The PDK used here is IHP SG13G2 with a modified .lib file: the timing, capacitance and power values were changed, while the .lef, .gds and wire RC files are unchanged. All results below are for the modified .lib, and differ from what the original PDK gives.

**config.mk**
```make
export PLATFORM = ihp-sg13g2
export DESIGN_NAME = restoring_divider_flat
export DESIGN_NICKNAME = d
export VERILOG_FILES = /design/src/rtl/restoring_divider_if.sv /design/src/rtl/restoring_divider.sv /design/src/flat_wrapper.sv
export SDC_FILE = /design/constraint.sdc
export NUM_CORES = 1
export LEC_CHECK = 0
export ABC_AREA = 1
export BUFFER_PORTS_ARGS = -buffer_cell sg13g2_buf_2
export CAP_MARGIN = 20
export CORE_MARGIN = 20
export CORE_UTILIZATION = 57
export DETAILED_ROUTE_END_ITERATION = 7
export GPL_TIMING_DRIVEN = 0
export LIB_FILES = /design/modified/sg13g2_stdcell_typ_1p20V_25C.lib
export PLACE_DENSITY = 0.81
export SETUP_SLACK_MARGIN = 0.2
export SLEW_MARGIN = 20
export SYNTH_ARGS = -nofsm -noshare
export SYNTH_HDL_FRONTEND = slang
export SYNTH_SLANG_ARGS = --single-unit
```
**constraint.sdc**
```tcl
create_clock -name clk -period 1.7 [get_ports clk]
set_clock_uncertainty 0.05 [all_clocks]
set_input_delay 0.255 -clock clk [delete_from_list [all_inputs] [get_ports clk]]
set_output_delay 0.255 -clock clk [all_outputs]
set_load 0.05 [all_outputs]
```
**src/rtl/restoring_divider_if.sv**
```systemverilog
// Handshake and operand/result bundle for restoring_divider.
// The master issues requests; the slave (the divider) returns results.
interface restoring_divider_if #(
    parameter int BW = 4
);
    logic          start;
    logic [BW-1:0] dividend;
    logic [BW-1:0] divisor;
    logic          busy;
    logic          done;
    logic [BW-1:0] quotient;
    logic [BW-1:0] remainder;
    logic          div_by_zero;

    modport master (
        output start, dividend, divisor,
        input  busy, done, quotient, remainder, div_by_zero
    );

    modport slave (
        input  start, dividend, divisor,
        output busy, done, quotient, remainder, div_by_zero
    );
endinterface

```
**src/rtl/restoring_divider.sv**
```systemverilog
// Iterative unsigned restoring divider: one quotient bit per clock using a
// (BW+1)-bit ripple-borrow trial subtractor, with a start/busy/done handshake.
module restoring_divider #(
    parameter int BW = 4
) (
    input logic               clk,
    input logic               rst,
    restoring_divider_if.slave bus
);
    localparam int CW = $clog2(BW);
    localparam logic [CW-1:0] LastCnt = CW'(BW - 1);

    localparam logic [1:0] StIdle = 2'd0;
    localparam logic [1:0] StRun  = 2'd1;
    localparam logic [1:0] StDone = 2'd2;

    logic [1:0]    state_q, state_d;
    logic [CW-1:0] cnt_q, cnt_d;
    logic [BW-1:0] rem_q, rem_d;
    logic [BW-1:0] shreg_q, shreg_d;
    logic [BW-1:0] dvsr_q, dvsr_d;
    logic [BW-1:0] quo_q, quo_d;
    logic [BW-1:0] remout_q, remout_d;
    logic          dbz_q, dbz_d;

    // Trial subtraction Rs - {0,divisor}; cells indexed 1..BW+1, borrow[0] = 0.
    logic [BW+1:1] sub_a;
    logic [BW+1:1] sub_b;
    logic [BW:1]   sub_d;
    logic [BW+1:0] brw;

    assign sub_a  = {rem_q, shreg_q[BW-1]};
    assign sub_b  = {1'b0, dvsr_q};
    assign brw[0] = 1'b0;

    for (genvar i = 1; i <= BW + 1; i++) begin : g_cell
        if (i <= BW) begin : g_diff
            assign sub_d[i] = sub_a[i] ^ sub_b[i] ^ brw[i-1];
        end
        assign brw[i] = (~sub_a[i] & sub_b[i]) | (~(sub_a[i] ^ sub_b[i]) & brw[i-1]);
    end

    always_comb begin
        state_d  = state_q;
        cnt_d    = cnt_q;
        rem_d    = rem_q;
        shreg_d  = shreg_q;
        dvsr_d   = dvsr_q;
        quo_d    = quo_q;
        remout_d = remout_q;
        dbz_d    = dbz_q;
        case (state_q)
            StIdle, StDone: begin
                if (bus.start) begin
                    dvsr_d = bus.divisor;
                    dbz_d  = 1'b0;
                    if (bus.divisor != '0) begin
                        state_d = StRun;
                        shreg_d = bus.dividend;
                        rem_d   = '0;
                        cnt_d   = '0;
                    end else begin
                        state_d  = StDone;
                        quo_d    = '1;
                        remout_d = bus.dividend;
                        dbz_d    = 1'b1;
                    end
                end else begin
                    state_d = StIdle;
                end
            end
            StRun: begin
                // Borrow out means Rs < divisor: keep Rs (restore), quotient bit 0.
                rem_d   = brw[BW+1] ? sub_a[BW:1] : sub_d[BW:1];
                shreg_d = {shreg_q[BW-2:0], ~brw[BW+1]};
                cnt_d   = cnt_q + CW'(1);
                if (cnt_q == LastCnt) begin
                    state_d  = StDone;
                    quo_d    = shreg_d;
                    remout_d = rem_d;
                end
            end
            default: state_d = StIdle;
        endcase
    end

    always_ff @(posedge clk) begin
        if (rst) begin
            state_q  <= StIdle;
            cnt_q    <= '0;
            rem_q    <= '0;
            shreg_q  <= '0;
            dvsr_q   <= '0;
            quo_q    <= '0;
            remout_q <= '0;
            dbz_q    <= 1'b0;
        end else begin
            state_q  <= state_d;
            cnt_q    <= cnt_d;
            rem_q    <= rem_d;
            shreg_q  <= shreg_d;
            dvsr_q   <= dvsr_d;
            quo_q    <= quo_d;
            remout_q <= remout_d;
            dbz_q    <= dbz_d;
        end
    end

    assign bus.busy        = (state_q == StRun);
    assign bus.done        = (state_q == StDone);
    assign bus.quotient    = quo_q;
    assign bus.remainder   = remout_q;
    assign bus.div_by_zero = dbz_q;
endmodule

```
**src/flat_wrapper.sv**
```systemverilog
// flat-port wrapper written by rule: the top's interface ports become plain ports
module restoring_divider_flat 
#(
    parameter int BW = 4
)
  (clk, rst, bus_start, bus_dividend, bus_divisor, bus_busy, bus_done, bus_quotient, bus_remainder, bus_div_by_zero);
  restoring_divider_if #(.BW(BW)) bus_i ();
  input logic clk;
  input logic rst;
  input wire logic [$bits(bus_i.start)-1:0] bus_start;
  input wire logic [$bits(bus_i.dividend)-1:0] bus_dividend;
  input wire logic [$bits(bus_i.divisor)-1:0] bus_divisor;
  output wire logic [$bits(bus_i.busy)-1:0] bus_busy;
  output wire logic [$bits(bus_i.done)-1:0] bus_done;
  output wire logic [$bits(bus_i.quotient)-1:0] bus_quotient;
  output wire logic [$bits(bus_i.remainder)-1:0] bus_remainder;
  output wire logic [$bits(bus_i.div_by_zero)-1:0] bus_div_by_zero;
  assign bus_i.start = bus_start;
  assign bus_i.dividend = bus_dividend;
  assign bus_i.divisor = bus_divisor;
  assign bus_busy = bus_i.busy;
  assign bus_done = bus_i.done;
  assign bus_quotient = bus_i.quotient;
  assign bus_remainder = bus_i.remainder;
  assign bus_div_by_zero = bus_i.div_by_zero;
  restoring_divider #(.BW(BW)) u_core (.clk(clk), .rst(rst), .bus(bus_i));
endmodule
```
**ihp-sg13g2_excerpts/config.mk**
```make
# Some lines of ihp-sg13g2/config.mk
# The design's config.mk overrides what is set with ?=.
export DONT_USE_CELLS += \
sg13g2_lgcp_1 \
sg13g2_sighold \
sg13g2_slgcp_1 \
sg13g2_dfrbp_2
export CORE_MARGIN ?= 17.5
export PLACE_DENSITY ?= 0.65
export MIN_ROUTING_LAYER    ?= Metal2
export MAX_ROUTING_LAYER    ?= Metal5
```
**ihp-sg13g2_excerpts/tech.lef**
```lef
# Some lines of ihp-sg13g2/lef/sg13g2_tech.lef
LAYER Metal1
  TYPE ROUTING ;
  DIRECTION HORIZONTAL ;
  PITCH 0.42 ;
  WIDTH 0.16 ;
END Metal1
LAYER Metal2
  TYPE ROUTING ;
  DIRECTION VERTICAL ;
  PITCH 0.48 ;
  WIDTH 0.20 ;
END Metal2
LAYER Metal3
  TYPE ROUTING ;
  DIRECTION HORIZONTAL ;
  PITCH 0.42 ;
  WIDTH 0.20 ;
END Metal3
LAYER Metal4
  TYPE ROUTING ;
  DIRECTION VERTICAL ;
  PITCH 0.48 ;
  WIDTH 0.20 ;
END Metal4
LAYER Metal5
  TYPE ROUTING ;
  DIRECTION HORIZONTAL ;
  PITCH 0.42 ;
  WIDTH 0.20 ;
END Metal5
# Some lines of ihp-sg13g2/lef/sg13g2_stdcell.lef
SITE CoreSite
  CLASS CORE ;
  SIZE 0.48 BY 3.78 ;
END CoreSite
```
**ihp-sg13g2_excerpts/setRC.tcl**
```tcl
# Some lines of ihp-sg13g2/setRC.tcl
# kohm/um and pF/um, for estimates until the routed wires are extracted.
set_layer_rc -layer Metal2 -resistance 2.53519E-03 -capacitance 1.69121E-04
set_layer_rc -layer Metal3 -resistance 1.54329E-03 -capacitance 1.82832E-04
set_layer_rc -layer Metal4 -resistance 6.31424E-04 -capacitance 1.66454E-04
set_layer_rc -layer Metal5 -resistance 6.84051E-04 -capacitance 8.57431E-05
set_wire_rc -signal -resistance 2.07259E-03 -capacitance 1.73072E-04
set_wire_rc -clock -resistance 2.48603E-03 -capacitance 1.44812E-04
```
**ihp-sg13g2_excerpts/modified/cells.lib**
```liberty
/* Modified .lib (not the original IHP SG13G2 values) */
/* Excerpt of the modified library that the flow read. It holds, for a selection of cell families,
   the type with the most total area after synthesis of the first run. It also covers part of the
   worst setup path after layout of the first run. Some of that path's arcs have their delay table,
   with only the index points near the path's slews and loads. Further tables are examples, with
   their first few index points only. Everything else is left out. */
/* /design/modified/sg13g2_stdcell_typ_1p20V_25C.lib (modified) */
library (sg13g2_stdcell_typ_1p20V_25C) {
  delay_model : table_lookup;
  capacitive_load_unit (1,pf);
  leakage_power_unit : "1pW";
  time_unit : "1ns";
  voltage_unit : "1V";
  input_threshold_pct_fall : 50;
  input_threshold_pct_rise : 50;
  nom_voltage : 1.2;
  output_threshold_pct_fall : 50;
  output_threshold_pct_rise : 50;
  slew_lower_threshold_pct_fall : 20;
  slew_lower_threshold_pct_rise : 20;
  slew_upper_threshold_pct_fall : 80;
  slew_upper_threshold_pct_rise : 80;
  power_lut_template (POWER_7x7ds1) {
    variable_1 : input_transition_time;
    variable_2 : total_output_net_capacitance;
  }
  lu_table_template (TIMING_DELAY_7x7ds1) {
    variable_1 : input_net_transition;
    variable_2 : total_output_net_capacitance;
  }
  power_lut_template (passive_POWER_7x1ds1) {
    variable_1 : input_transition_time;
  }
  cell (sg13g2_a21o_1) {
    area : 12.7008;
    cell_leakage_power : 68.0673;
    pin (X) {
      direction : "output";
      function : "((A1*A2)+B1)";
      timing () {
        related_pin : "A1";
        timing_sense : positive_unate;
        timing_type : combinational;
        cell_rise (TIMING_DELAY_7x7ds1) {
          index_1 ("0.0186, 0.0966");
          index_2 ("0.001, 0.0234, 0.039");
          values ( \
            "0.135691, 0.254453, 0.328395", \
            "0.19596, 0.314931, 0.388838" \
          );
        }
      }
    }
    pin (A1) {
      direction : "input";
      capacitance : 0.00211971;
      rise_capacitance : 0.00211378;
      fall_capacitance : 0.00212565;
    }
    pin (A2) {
      direction : "input";
      capacitance : 0.00218973;
      rise_capacitance : 0.00222408;
      fall_capacitance : 0.00215536;
    }
    pin (B1) {
      direction : "input";
      capacitance : 0.00205267;
      rise_capacitance : 0.00210285;
      fall_capacitance : 0.0020025;
    }
  }
  cell (sg13g2_buf_1) {
    area : 7.2576;
    pin (X) {
      direction : "output";
      function : "A";
      timing () {
        related_pin : "A";
        timing_sense : positive_unate;
        timing_type : combinational;
        cell_fall (TIMING_DELAY_7x7ds1) {
          index_1 ("0.0186, 0.0966, 0.174");
          index_2 ("0.001, 0.0234");
          values ( \
            "0.0690348, 0.141337", \
            "0.111981, 0.186198", \
            "0.138102, 0.214138" \
          );
        }
      }
    }
    pin (A) {
      direction : "input";
      capacitance : 0.00160701;
      rise_capacitance : 0.00162784;
      fall_capacitance : 0.00158618;
    }
  }
  cell (sg13g2_buf_2) {
    area : 9.072;
    cell_leakage_power : 112.558;
    pin (X) {
      direction : "output";
      function : "A";
    }
    pin (A) {
      direction : "input";
      capacitance : 0.00185967;
      rise_capacitance : 0.00189073;
      fall_capacitance : 0.00182862;
    }
  }
  cell (sg13g2_dfrbpq_1) {
    area : 48.9888;
    cell_leakage_power : 173.575;
    pin (Q) {
      direction : "output";
      function : "IQ";
    }
    pin (CLK) {
      direction : "input";
      capacitance : 0.00196647;
      rise_capacitance : 0.00210824;
      fall_capacitance : 0.00180108;
      internal_power () {
        rise_power (passive_POWER_7x1ds1) {
          index_1 ("0.0186, 0.0966, 0.174");
          values ( \
            "0.0112677, 0.0108737, 0.0109006" \
          );
        }
      }
    }
    pin (D) {
      direction : "input";
      capacitance : 0.00100793;
      rise_capacitance : 0.00100077;
      fall_capacitance : 0.0010151;
    }
    pin (RESET_B) {
      direction : "input";
      capacitance : 0.00361153;
      rise_capacitance : 0.00361858;
      fall_capacitance : 0.00360565;
    }
    ff (IQ,IQN) {
      clear : "RESET_B'";
      clocked_on : "CLK";
      next_state : "D";
    }
  }
  cell (sg13g2_dfrbpq_2) {
    area : 50.8032;
    pin (Q) {
      direction : "output";
      function : "IQ";
      timing () {
        related_pin : "CLK";
        timing_sense : non_unate;
        timing_type : rising_edge;
        cell_fall (TIMING_DELAY_7x7ds1) {
          index_1 ("0.0186, 0.0966");
          index_2 ("0.001, 0.0468");
          values ( \
            "0.315244, 0.433129", \
            "0.386265, 0.504014" \
          );
        }
      }
    }
    pin (CLK) {
      direction : "input";
      capacitance : 0.00197313;
      rise_capacitance : 0.00211514;
      fall_capacitance : 0.00180745;
    }
    pin (D) {
      direction : "input";
      capacitance : 0.00101053;
      rise_capacitance : 0.00100346;
      fall_capacitance : 0.0010176;
    }
    pin (RESET_B) {
      direction : "input";
      capacitance : 0.00364281;
      rise_capacitance : 0.00365017;
      fall_capacitance : 0.00363668;
    }
    ff (IQ,IQN) {
      clear : "RESET_B'";
      clocked_on : "CLK";
      next_state : "D";
    }
  }
  cell (sg13g2_inv_1) {
    area : 5.4432;
    cell_leakage_power : 28.9815;
    pin (Y) {
      direction : "output";
      function : "!(A)";
    }
    pin (A) {
      direction : "input";
      capacitance : 0.00272408;
      rise_capacitance : 0.00277324;
      fall_capacitance : 0.00267492;
    }
  }
  cell (sg13g2_inv_2) {
    area : 7.2576;
    pin (Y) {
      direction : "output";
      function : "!(A)";
      timing () {
        related_pin : "A";
        timing_sense : negative_unate;
        timing_type : combinational;
        cell_rise (TIMING_DELAY_7x7ds1) {
          index_1 ("0.0186, 0.0966, 0.174");
          index_2 ("0.001, 0.0468, 0.078");
          values ( \
            "0.0302202, 0.142471, 0.215558", \
            "0.0568913, 0.21415, 0.290168", \
            "0.0698418, 0.270577, 0.355718" \
          );
        }
      }
    }
    pin (A) {
      direction : "input";
      capacitance : 0.00539114;
      rise_capacitance : 0.00548758;
      fall_capacitance : 0.00529468;
    }
  }
  cell (sg13g2_inv_4) {
    area : 10.8864;
    pin (Y) {
      direction : "output";
      function : "!(A)";
      timing () {
        related_pin : "A";
        timing_sense : negative_unate;
        timing_type : combinational;
        cell_rise (TIMING_DELAY_7x7ds1) {
          index_1 ("0.0186, 0.0966");
          index_2 ("0.001, 0.0936");
          values ( \
            "0.0282399, 0.142652", \
            "0.0525015, 0.214333" \
          );
        }
      }
    }
    pin (A) {
      direction : "input";
      capacitance : 0.01066;
      rise_capacitance : 0.0108512;
      fall_capacitance : 0.0104688;
    }
  }
  cell (sg13g2_nand2_2) {
    area : 10.8864;
    cell_leakage_power : 115.628;
    pin (Y) {
      direction : "output";
      function : "!(A*B)";
      timing () {
        related_pin : "A";
        timing_sense : negative_unate;
        timing_type : combinational;
        cell_fall (TIMING_DELAY_7x7ds1) {
          index_1 ("0.0186, 0.0966");
          index_2 ("0.001, 0.0468");
          values ( \
            "0.0308125, 0.142621", \
            "0.0540173, 0.188572" \
          );
        }
      }
      internal_power () {
        related_pin : "B";
        rise_power (POWER_7x7ds1) {
          index_1 ("0.0186, 0.0966, 0.174");
          index_2 ("0.001, 0.0468");
          values ( \
            "0.00521914, 0.00567028", \
            "0.00483828, 0.0052988", \
            "0.00520139, 0.00519656" \
          );
        }
      }
    }
    pin (A) {
      direction : "input";
      capacitance : 0.00385822;
      rise_capacitance : 0.00392211;
      fall_capacitance : 0.00379433;
    }
    pin (B) {
      direction : "input";
      capacitance : 0.00394206;
      rise_capacitance : 0.00410709;
      fall_capacitance : 0.00377703;
    }
  }
  cell (sg13g2_nand3_1) {
    area : 9.072;
    pin (Y) {
      direction : "output";
      function : "!(A*B*C)";
      timing () {
        related_pin : "B";
        timing_sense : negative_unate;
        timing_type : combinational;
        cell_fall (TIMING_DELAY_7x7ds1) {
          index_1 ("0.0186, 0.0966");
          index_2 ("0.001, 0.0234, 0.039");
          values ( \
            "0.0591794, 0.209394, 0.312625", \
            "0.088024, 0.247602, 0.351354" \
          );
        }
      }
    }
    pin (A) {
      direction : "input";
      capacitance : 0.00198704;
      rise_capacitance : 0.00201186;
      fall_capacitance : 0.00196222;
    }
    pin (B) {
      direction : "input";
      capacitance : 0.00207655;
      rise_capacitance : 0.00214929;
      fall_capacitance : 0.00200381;
    }
    pin (C) {
      direction : "input";
      capacitance : 0.00205563;
      rise_capacitance : 0.00213917;
      fall_capacitance : 0.00197208;
    }
  }
  cell (sg13g2_o21ai_1) {
    area : 9.072;
    cell_leakage_power : 67.1192;
    pin (Y) {
      direction : "output";
      function : "!((A1+A2)*B1)";
      timing () {
        related_pin : "A1";
        timing_sense : negative_unate;
        timing_type : combinational;
        cell_rise (TIMING_DELAY_7x7ds1) {
          index_1 ("0.0186, 0.0966");
          index_2 ("0.001, 0.0234, 0.039");
          values ( \
            "0.0815466, 0.272825, 0.4038", \
            "0.116325, 0.312359, 0.44368" \
          );
        }
      }
      internal_power () {
        related_pin : "B1";
        rise_power (POWER_7x7ds1) {
          index_1 ("0.0186, 0.0966");
          index_2 ("0.001, 0.0234");
          values ( \
            "0.00238207, 0.00310443", \
            "0.00216635, 0.00277245" \
          );
        }
      }
    }
    pin (A1) {
      direction : "input";
      capacitance : 0.00306811;
      rise_capacitance : 0.0031524;
      fall_capacitance : 0.00298382;
    }
    pin (A2) {
      direction : "input";
      capacitance : 0.00303995;
      rise_capacitance : 0.00321006;
      fall_capacitance : 0.00286983;
    }
    pin (B1) {
      direction : "input";
      capacitance : 0.00292076;
      rise_capacitance : 0.00300265;
      fall_capacitance : 0.00283887;
    }
  }
  cell (sg13g2_tiehi) {
    area : 7.2576;
    cell_leakage_power : 33.0977;
    pin (L_HI) {
      direction : "output";
      function : "1";
    }
  }
  cell (sg13g2_xnor2_1) {
    area : 14.5152;
    cell_leakage_power : 89.5928;
    pin (Y) {
      direction : "output";
      function : "!(A^B)";
      timing () {
        related_pin : "A";
        timing_sense : non_unate;
        timing_type : combinational;
        cell_rise (TIMING_DELAY_7x7ds1) {
          index_1 ("0.0186, 0.0966, 0.174");
          index_2 ("0.001, 0.0234");
          values ( \
            "0.0571159, 0.195736", \
            "0.0860347, 0.229512", \
            "0.104, 0.258685" \
          );
        }
      }
    }
    pin (A) {
      direction : "input";
      capacitance : 0.00517205;
      rise_capacitance : 0.00520258;
      fall_capacitance : 0.00514151;
    }
    pin (B) {
      direction : "input";
      capacitance : 0.00468125;
      rise_capacitance : 0.00470084;
      fall_capacitance : 0.00466165;
    }
  }
}
```
Results with the modified .lib:
# ---- After elaboration in Yosys (flattened, before gate mapping)
# Index checks and enable logic that the tools add are counted.
# W data, S select, Z words.
dict set report classes {
  n_addsub 1
  n_mul 0
  div 0
  magnitude_cmp 0
  eq_ne 7
  shifts 0
  muxes 23
  bitwise 27
  n_reduce_logical 7
}
# operator n
set op_table {}
lappend op_table {{$mux W4} 11}
lappend op_table {{$pmux W4 S2} 4}
lappend op_table {{$mux W2} 5}
lappend op_table {{$not A1 Y1} 9}
lappend op_table {{$and A1 B1 Y1} 8}
lappend op_table {{$pmux W2 S2} 2}
lappend op_table {{$xor A1 B1 Y1} 7}
lappend op_table {{$eq A2 B2 Y1 const B} 2}
lappend op_table {{$ne A2 B1 Y1 const B} 2}
lappend op_table {{$ne A2 B2 Y1 const B} 2}
lappend op_table {{$reduce_and A4 Y1} 1}
lappend op_table {{$reduce_bool A4 Y1} 1}
lappend op_table {{$or A1 B1 Y1} 3}
lappend op_table {{$reduce_and A3 Y1} 1}
lappend op_table {{$add A2 B1 Y2 const B} 1}
lappend op_table {{$eq A2 B1 Y1 const B} 1}
lappend op_table {{$logic_not A2 Y1} 1}
lappend op_table {{$reduce_and A2 Y1} 1}
lappend op_table {{$reduce_bool A2 Y1} 1}
lappend op_table {{$reduce_or A2 Y1} 1}
lappend op_table {{$mux W1} 1}
dict set report word_totals {
  reg_bits 25
  latchBits 0
  ramBits 0
  mem_bits_ro 0
  in_bits 11
  out_inout_bits 11
  mem_count 0
}

# ---- Longest topological paths before layout
# Gate-level depths: netlist of the first run.
dict set report depth {
  ltp_word 12
  mapped_depth 16
  mapped_depth_nobuf 16
}

# ---- Worst setup path before layout of the first run
# No wires, ideal clock.
dict set report synth_path {
  kind {register to register}
  start {reg u_core.shreg_q[3]}
  end {reg u_core.remout_q[3] (netlist: u_core.bus.remainder[3])}
  setup_ns 0.222
  arrival_time_ns 1.170
  required_ns 1.428
  setup_slack_ns 0.258
  stages_incl_launch_ff 17
  n_path_buf 0
  synth_period_minus_slack_ns 1.442
  path_cell_list {dfrbpq_1 inv_4 nand2_2 inv_4 nand2_2 nand2_2 nand2_2 nand2_2 nand2_2 nand2_2 nand2_2 nand2_2 inv_4 nand2_2 nand3b_1 nand2b_2 inv_2}
}
dict set report synth_via {
  elab_chain_cells 12
  word_cells_on_any_way 13
  cone_classes {3 x mux; 10 x bitwise}
}
# element line
set synth_lines {}
lappend synth_lines {{start, declared} restoring_divider.sv:20} ;# logic [BW-1:0] shreg_q, shreg_d;
lappend synth_lines {{start signal, assigned} restoring_divider.sv:101} ;# shreg_q <= shreg_d;
lappend synth_lines {{$not A1 Y1 (*)} restoring_divider.sv:40} ;# assign brw[i] = (~sub_a[i] & sub_b[i]) | (~(sub_a[i] ^ sub_b[i]) & brw[i-1]);
lappend synth_lines {{$and A1 B1 Y1 (*) (2 in series)} restoring_divider.sv:40}
lappend synth_lines {{$or A1 B1 Y1 (*)} restoring_divider.sv:40}
lappend synth_lines {{$and A1 B1 Y1 (*)} restoring_divider.sv:40}
lappend synth_lines {{$or A1 B1 Y1 (*)} restoring_divider.sv:40}
lappend synth_lines {{$and A1 B1 Y1} restoring_divider.sv:40}
lappend synth_lines {{$or A1 B1 Y1} restoring_divider.sv:40}
lappend synth_lines {{$and A1 B1 Y1} restoring_divider.sv:40}
lappend synth_lines {{$mux W4 (*)} restoring_divider.sv:74} ;# rem_d = brw[BW+1] ? sub_a[BW:1] : sub_d[BW:1];
lappend synth_lines {{$mux W4 (*)} restoring_divider.sv:77} ;# if (cnt_q == LastCnt) begin
lappend synth_lines {{$pmux W4 S2 (*)} restoring_divider.sv:52} ;# case (state_q)
lappend synth_lines {{end signal, assigned} restoring_divider.sv:104} ;# remout_q <= remout_d;
lappend synth_lines {{end, declared} restoring_divider.sv:23} ;# logic [BW-1:0] remout_q, remout_d;
# Every way passes the cells marked *; elsewhere a longest branch is shown, timed or not. The select of a mux whose other input is x is not followed.
# A chain may end at the register's enable or synchronous reset.

# ---- Worst setup path after layout of the first run
dict set report layout_path {
  start {reg u_core.shreg_q[3]}
  end {reg u_core.remout_q[0] (netlist: u_core.bus.remainder[0])}
}
dict set report layout_via {
  elab_chain_cells 12
  word_cells_on_any_way 13
  cone_classes {3 x mux; 10 x bitwise}
}
# element line
set layout_lines {}
lappend layout_lines {{$not A1 Y1} restoring_divider.sv:40}
lappend layout_lines {{$and A1 B1 Y1 (2 in series)} restoring_divider.sv:40}
lappend layout_lines {{$or A1 B1 Y1} restoring_divider.sv:40}
lappend layout_lines {{$and A1 B1 Y1} restoring_divider.sv:40}
lappend layout_lines {{$or A1 B1 Y1} restoring_divider.sv:40}
lappend layout_lines {{$and A1 B1 Y1} restoring_divider.sv:40}
lappend layout_lines {{$or A1 B1 Y1} restoring_divider.sv:40}
lappend layout_lines {{$and A1 B1 Y1} restoring_divider.sv:40}
lappend layout_lines {{$mux W4 (*)} restoring_divider.sv:74}
lappend layout_lines {{$mux W4 (*)} restoring_divider.sv:77}
lappend layout_lines {{$pmux W4 S2 (*)} restoring_divider.sv:52}
# Marked as above.

# ---- Cells and area after synthesis of the first run, for the excerpt's cell types
# cell n total_area_um2
set synth_cells_by_type {}
lappend synth_cells_by_type {dfrbpq_1 25 1224.7}
lappend synth_cells_by_type {nand2_2 20 217.7}
lappend synth_cells_by_type {o21ai_1 24 217.7}
lappend synth_cells_by_type {inv_1 39 212.3}
lappend synth_cells_by_type {nand3_1 16 145.2}
lappend synth_cells_by_type {xnor2_1 6 87.1}
lappend synth_cells_by_type {a21o_1 6 76.2}
lappend synth_cells_by_type {inv_2 9 65.3}
lappend synth_cells_by_type {inv_4 6 65.3}
lappend synth_cells_by_type {buf_2 3 27.2}
lappend synth_cells_by_type {tiehi 1 7.3}
lappend synth_cells_by_type {{other types (6)} 39 362.9}
lappend synth_cells_by_type {{all cells} 194 2708.9}

# ---- Cell delays on the worst setup path of the routed design of the first run
# With extracted wires. A load is pins plus wire; the timer also models wire resistance, so a delay can differ from the table's value at that load.
dict set report layout_launch {
  kind {register to register}
  launch_clk_at_ns 0.2486
}
# cell arc edges wire_delay_in_ns input_slew_ns fanout load_pF cell_delay_ns
set layout_arcs {}
lappend layout_arcs {dfrbpq_2 {CLK to Q} {rise to fall} 0.0000 0.0819 2 0.0188 0.4183}
lappend layout_arcs {inv_4 {A to Y} {fall to rise} 0.0004 0.0783 2 0.0064 0.0555}
lappend layout_arcs {nand2_2 {A to Y} {rise to fall} 0.0000 0.0422 1 0.0117 0.0656}
lappend layout_arcs {inv_4 {A to Y} {fall to rise} 0.0001 0.0575 2 0.0082 0.0510}
lappend layout_arcs {nand2_2 {A to Y} {rise to fall} 0.0001 0.0385 1 0.0085 0.0560}
lappend layout_arcs {nand2_2 {A to Y} {fall to rise} 0.0001 0.0504 2 0.0116 0.0506}
lappend layout_arcs {nand2_2 {A to Y} {rise to fall} 0.0002 0.0472 1 0.0056 0.0514}
lappend layout_arcs {nand2_2 {A to Y} {fall to rise} 0.0000 0.0462 2 0.0067 0.0403}
lappend layout_arcs {nand2_2 {A to Y} {rise to fall} 0.0000 0.0369 1 0.0054 0.0475}
lappend layout_arcs {nand2_2 {A to Y} {fall to rise} 0.0001 0.0467 1 0.0049 0.0371}
lappend layout_arcs {nand2_2 {A to Y} {rise to fall} 0.0000 0.0348 4 0.0276 0.1031}
lappend layout_arcs {nand3_1 {A to Y} {fall to rise} 0.0006 0.1040 1 0.0029 0.0640}
lappend layout_arcs {nand3_1 {B to Y} {rise to fall} 0.0000 0.0477 2 0.0088 0.1236}
lappend layout_arcs {buf_1 {A to X} {fall to fall} 0.0001 0.1054 1 0.0109 0.1478}
lappend layout_arcs {nand2_2 {A to Y} {fall to rise} 0.0002 0.0580 1 0.0048 0.0402}
lappend layout_arcs {nand2_2 {A to Y} {rise to fall} 0.0000 0.0331 1 0.0057 0.0471}
lappend layout_arcs {inv_2 {A to Y} {fall to rise} 0.0000 0.0373 1 0.0013 0.0375}
dict set report layout_capture {
  arrival_time_ns 1.6873
  required_ns 1.7142
  setup_slack_ns 0.0269
}

Results with the modified .lib:
==> impl_metrics.csv, run 1 <==
group,metric,value,unit
logic_synthesis,avgSynthCellArea,13.96,um^2
die,nWellTaps,0,
clocking,cts-root-buf,"buf_2",
placed_design,dp_hpwl,3438,um
worst_hold_path,min_path_type,"in2reg",
sta,drv_slew,0,
logic_synthesis,synthCells,194,
cells_and_area,syn_to_final_growth,30.68,%
pwr,power_leakage,0.04375,uW
clocking,cts_hold_buf,0,
cells_and_area,drive_gt1_share,30.96,%
sta,setup_viol_count_final,0,
sta,slew_headroom,91.38,%
clocking,cts_buffer_depth,2,
sta,fin_crit,1.673,ns
pwr,vdd_drop_max,3.860,mV
clocking,cts.clk_slew.worst_paths,0.10,ns
placed_design,place.gp.congestion,0.5117,
global_route,grt_max_degree,9,
cells_and_area,register_area,0.001232,mm^2
sta,setup_ws,0.02693,ns
die,ios,22,
setup_path,end_kind,"flip-flop",
logic_synthesis,syn_area,0.002709,mm^2
cells_and_area,nFillCells,188,
cells_and_area,diodes,0,
drt,dr.pass1.iters,4,
clocking,clk_latency,0.26,ns
sta,hold_violations,0,
drt,vias,1397,
setup_path,timing_worst_setup_path_type,"reg2reg",
sta,drv_fanout,0,
drt,wl_metal4,352,um
logic_synthesis,yosysWarningCount,1,
placed_design,place_ws,-0.2345,ns
logic_synthesis,yosys.area.top_type_share,45.21,%
placed_design,dpl_cell_area,0.003117,mm^2
die,num_rows,17,
global_route,grt_antenna_before_repair,0,
sta,rsz0062_at_grt,"true",
clocking,htree_levels,2,
clocking,tritoncts,"done",
drt,via_per_inst,4.972,
cells_and_area,final_common_cell,"inv_1",
status,outcome,"completed",
clocking,numCtsBuffers,5,
logic_synthesis,synthTopCellsByArea,"dfrbpq_1 (45%), nand2_2 (8.0%), o21ai_1 (8.0%)",
sta,max_freq,0.5977,GHz
drt,wl_metal2,2698,um
cells_and_area,mostFrequentLayoutCells,"inv_1 (39), buf_2 (34), buf_1 (26), tiehi (25)",
logic_synthesis,synth_cell_type_count,17,
drt,detail-route-antenna-nets,0,
global_route,grt_pass1_wl,8078,um
die,die_x,108.9,um
run,drv_cap,0,
logic_synthesis,synth-seq-cells,25,
sta,worstMarginPinSlew,0.2162,ns
die,floorplan.initialDensity,61.42,%
global_route,grt.total_usage,6.037,%
setup_path,cp_max_fo,4,
die,dieArea,0.01187,mm^2
global_route,grt_pass1_vias,1371,
sta,fin_crit_sh,98.42,%
pwr,pwr_density_cell,371.6,mW/mm^2
drt,route.final.wire_length,4979,um
die,die-height,108.9,um
sta,tns,0,ns
cells_and_area,multi_input_area,0.001098,mm^2
drt,drc_errors,0,
die,core,0.004411,mm^2
drt,wl_metal3,1928,um
drt,wl_per_cell,17.72,um
cells_and_area,fin_util,80.26,%
logic_synthesis,yosysSeqAreaShare,45.21,%
setup_path,worstSetupStartpointType,"flip-flop",
setup_path,critPathArrivalTime,1.69,ns
cells_and_area,fin_area,0.003540,mm^2
cells_and_area,nets,291,
setup_path,worstPathRequired,1.71,ns
placed_design,io_buffer_count,21,
clocking,clkSinkCount,25,
global_route,grt-ovfl-total,0,
logic_synthesis,yosys.area.top_type,"dfrbpq_1",
drt,first_iter_violations,78,
[report_power, final]
group	internal [uW]	switching (uW)	total (uW)
Clock	101	105	206
Combinational	124	123	248
Sequential	847	14.8	862
[cell type report]
cell class                 count  share of cell area, %
multi-input combinational    110                  31.01
buffer                         4                  1.845
clock buffer                   8                  2.050
tie                           25                  5.126
timing repair buffer          55                  15.17
sequential                    25                  34.80
inverter                      54                  9.995
[path summary, 6_finish.rpt]
kind                                        startpoint                      end  slack (ns)  cells past startpoint
worst max-delay path                 u_core.shreg_q[3]  u_core.bus.remainder[0]        0.03                     16
worst max register to register       u_core.shreg_q[3]  u_core.bus.remainder[0]        0.03                     16
worst min register to register  u_core.bus.quotient[2]   u_core.bus.quotient[2]        0.54                      3
worst min-delay path                               rst        u_core.state_q[0]        0.22                      3
[Yosys cell counts]
library cell and count:
buf_8 1, buf_2 3, inv_2 9, nand2b_2 3, dfrbpq_1 25, a21o_1 6, nand2_2 20, nand2_1 19
tiehi 1, xnor2_1 6, inv_1 39, inv_4 6, nand4_1 1, nand3_1 16, nand3b_1 3, nand2b_1 12
o21ai_1 24
[flip-flops by register name, indices dropped and copies added, names as in the netlist]
register,count
u_core.bus.div_by_zero,1
u_core.bus.quotient,4
u_core.bus.remainder,4
u_core.cnt_q,2
u_core.dvsr_q,4
u_core.rem_q,4
u_core.shreg_q,4
u_core.state_q,2
[stage by stage]
step / power [uW] / hold slack, ns / instances
4_1_cts: 1290 / 0.2128 / 272
6_report: 1315 / 0.2223 / 281
3_3_place_gp: 1058 / 0.4907 / 239
3_5_place_dp: 1065 / 0.4963 / 245
2_1_floorplan: 1019 / 0.3991 / 218
5_1_grt: 1371 / 0.2003 / 281
[cells by family after synthesis]
group | share of synthesized area [%]
simple gates | 25.92
buf+inv | 14.53
compound gates | 10.85
flops | 45.21
xor+xnor | 3.215
other cells | 0.2679
[worst max-delay path, cell delays in order (launching register included)]
cell and delay (ns):
dfrbpq_2 0.42, inv_4 0.06, nand2_2 0.07, inv_4 0.05
nand2_2 0.06, nand2_2 0.05, nand2_2 0.05, nand2_2 0.04
nand2_2 0.05, nand2_2 0.04, nand2_2 0.10, nand3_1 0.06
nand3_1 0.12, buf_1 0.15, nand2_2 0.04, nand2_2 0.05
inv_2 0.04
[routing by layer]
metal / share of wire [%] / track usage [%]
Metal3: 39 / 8.834
Metal2: 54 / 16.29
Metal5: 0 / 0
Metal4: 7.1 / 0
[repair_timing]
action / CTS / global route
endpoints found under the setup margin: 24 / 26
pin swaps: 4 / 10
resized for setup: 19 / 10
setup buffers: 19 / 9
(Power assumes the default switching activity.)
==> run 2: changes to the inputs <==
Settings changed: CORE_UTILIZATION 57 to 59, CTS_BUF_LIST from default to sg13g2_buf_8, PLACE_DENSITY 0.81 to 0.83.
Results with the modified .lib:
==> impl_metrics.csv, run 2 (synthesis gave the netlist of run 1 again) <==
group,metric,value,unit
worst_hold_path,min_path_type,"in2reg",
sta,tns,0,ns
clocking,clk_latency,0.18,ns
global_route,grt_pass1_wl,8049,um
global_route,grt.total_usage,6.547,%
die,num_rows,17,
sta,fin_crit,1.684,ns
status,outcome,"completed",
pwr,finalPower,1513,uW
drt,route.final.wire_length,5635,um
drt,detail-route-antenna-nets,0,
drt,vias,1430,
die,die-height,107.8,um
die,dieArea,0.01161,mm^2
cells_and_area,final_common_cell,"inv_1",
clocking,tritoncts,"done",
pwr,pwr_density_cell,409.1,mW/mm^2
global_route,grt_pass1_vias,1362,
setup_path,worstPathRequired,1.61,ns
placed_design,place.gp.congestion,0.4832,
cells_and_area,drive_gt1_share,31.54,%
pwr,comb_power_share,17.9,%
cells_and_area,fin_util,85.63,%
placed_design,placed_cells,245,
clocking,cts-root-buf,"buf_8",
clocking,cts_buffer_depth,2,
run,drv_cap,0,
sta,slew_headroom,91.24,%
pwr,clockPowerShare,24.3,%
global_route,grt_antenna_before_repair,0,
die,core,0.004318,mm^2
setup_path,end_kind,"flip-flop",
sta,setup_viol_count_final,0,
setup_path,worstSetupStartpointType,"flip-flop",
sta,rsz0062_at_grt,"true",
die,ios,22,
pwr,switching_share,17.89,%
pwr,power_leakage,0.04079,uW
setup_path,ff2ff_path_depth,12,
die,floorplan.initialDensity,62.73,%
sta,drv_fanout,0,
cells_and_area,diodes,0,
sta,hold_violations,0,
setup_path,r2r-start,"u_core.state_q[1]",
die,nWellTaps,0,
setup_path,timing_worst_setup_path_type,"reg2reg",
drt,drc_errors,0,
sta,worstMarginPinSlew,0.2197,ns
cells_and_area,syn_to_final_growth,36.50,%
drt,dr.pass1.iters,4,
worst_hold_path,min-delay-start,"rst",
die,die_x,107.8,um
cells_and_area,mostFrequentLayoutCells,"inv_1 (40), buf_2 (25), tiehi (25), nand2_2 (24), o21ai_1 (24)",
setup_path,cp_max_fo,3,
worst_hold_path,holdPathStages,3,
clocking,htree_levels,2,
clocking,cts.clk_slew.worst_paths,0.04,ns
placed_design,io_buffer_count,21,
sta,drv_slew,0,
sta,fin_crit_sh,99.08,%
worst_hold_path,hold_end,"u_core.state_q[0]",
clocking,numCtsBuffers,5,
pwr,p_sw,270.6,uW
pwr,vdd_drop_max,5.756,mV
setup_path,r2r-end,"u_core.bus.quotient[2]",
drt,wl_per_cell,20.20,um
pwr,p_int,1242,uW
global_route,grt-ovfl-total,0,
cells_and_area,final_cells,279,
cells_and_area,nets,289,
global_route,grt_max_degree,9,
pwr,p_seq_share,57.8,%
placed_design,dp_hpwl,3484,um
clocking,clkSinkCount,25,
drt,first_iter_violations,130,
setup_path,critPathArrivalTime,1.59,ns
setup_path,rrSetupSlack,0.02,ns
sta,max_freq,0.5937,GHz
drt,via_per_inst,5.125,
[run 2: worst max path at each step]
stage / endpoint / slack, ns / start / cells after the start
floorplan: u_core.bus.remainder[3] / 0.26 / u_core.shreg_q[3] / 16
global placement: u_core.bus.remainder[1] / 0.09 / u_core.shreg_q[3] / 16
detailed placement: u_core.bus.remainder[2] / -0.25 / u_core.state_q[1] / 12
CTS: u_core.rem_q[0] / 0.09 / u_core.shreg_q[3] / 15
global route: u_core.shreg_q[3] / -0.09 / u_core.state_q[1] / 12
finish: u_core.bus.quotient[2] / 0.02 / u_core.state_q[1] / 12
[run 2: per-stage QoR]
stage	hold slack [ns]	setup slack, ns	cell area (um^2)
floorplan	0.3991	0.2583	2883
global placement	0.4886	0.08915	3074
detailed placement	0.4948	-0.2474	3117
CTS	0.3042	0.09034	3496
global route	0.3230	-0.09214	3698
finish	0.3161	0.01562	3698
[run 2: layout make-up]
cell class	count	area, um^2
flip-flops and latches	25	1234
multi-input cells	110	1098
fillers	142	620.5
repair buffers	53	606.0
inverters	54	357.4
tie cells	25	181.4
clock buffers	5	117.9
plain buffers	4	87.09
clock inverters	3	16.33
[run 2: power groups by stage]
stage	Clock, uW	Combinational, uW	Sequential, uW
final	368	271	874
after global routing	398	295	875
after CTS	373	221	872
after detailed placement	0	188	879
after global placement	0	180	878
after floorplan	0	135	884
[run 2: what timing repair did]
item | 4_1_cts | 5_1_grt
resized for setup | 23 | 16
pin swaps | 11 | 9
hold buffers | 0 | 0
endpoints found under the setup margin | 22 | 24
cloned | 0 | 0
setup buffers | 20 | 6
[run 2: worst max-delay path, stage by stage, from the launching register on]
cell      delay, ns
dfrbpq_2       0.36
inv_2          0.06
nand2_2        0.07
buf_8          0.12
inv_8          0.04
nand3_1        0.12
buf_1          0.13
buf_1          0.10
buf_1          0.09
buf_2          0.11
nand2b_1       0.09
nand3_1        0.05
inv_1          0.07
[run 2: routing by layer]
| metal | wire (um) | vias to the layer above | global-route usage [%] |
|---|---|---|---|
| Metal4 | 448 | 0 | 0 |
| Metal3 | 2020 | 64 | 9.165 |
| Metal5 | 0 | - | 0 |
| Metal1 | - | 750 | - |
| Metal2 | 3166 | 616 | 18.19 |
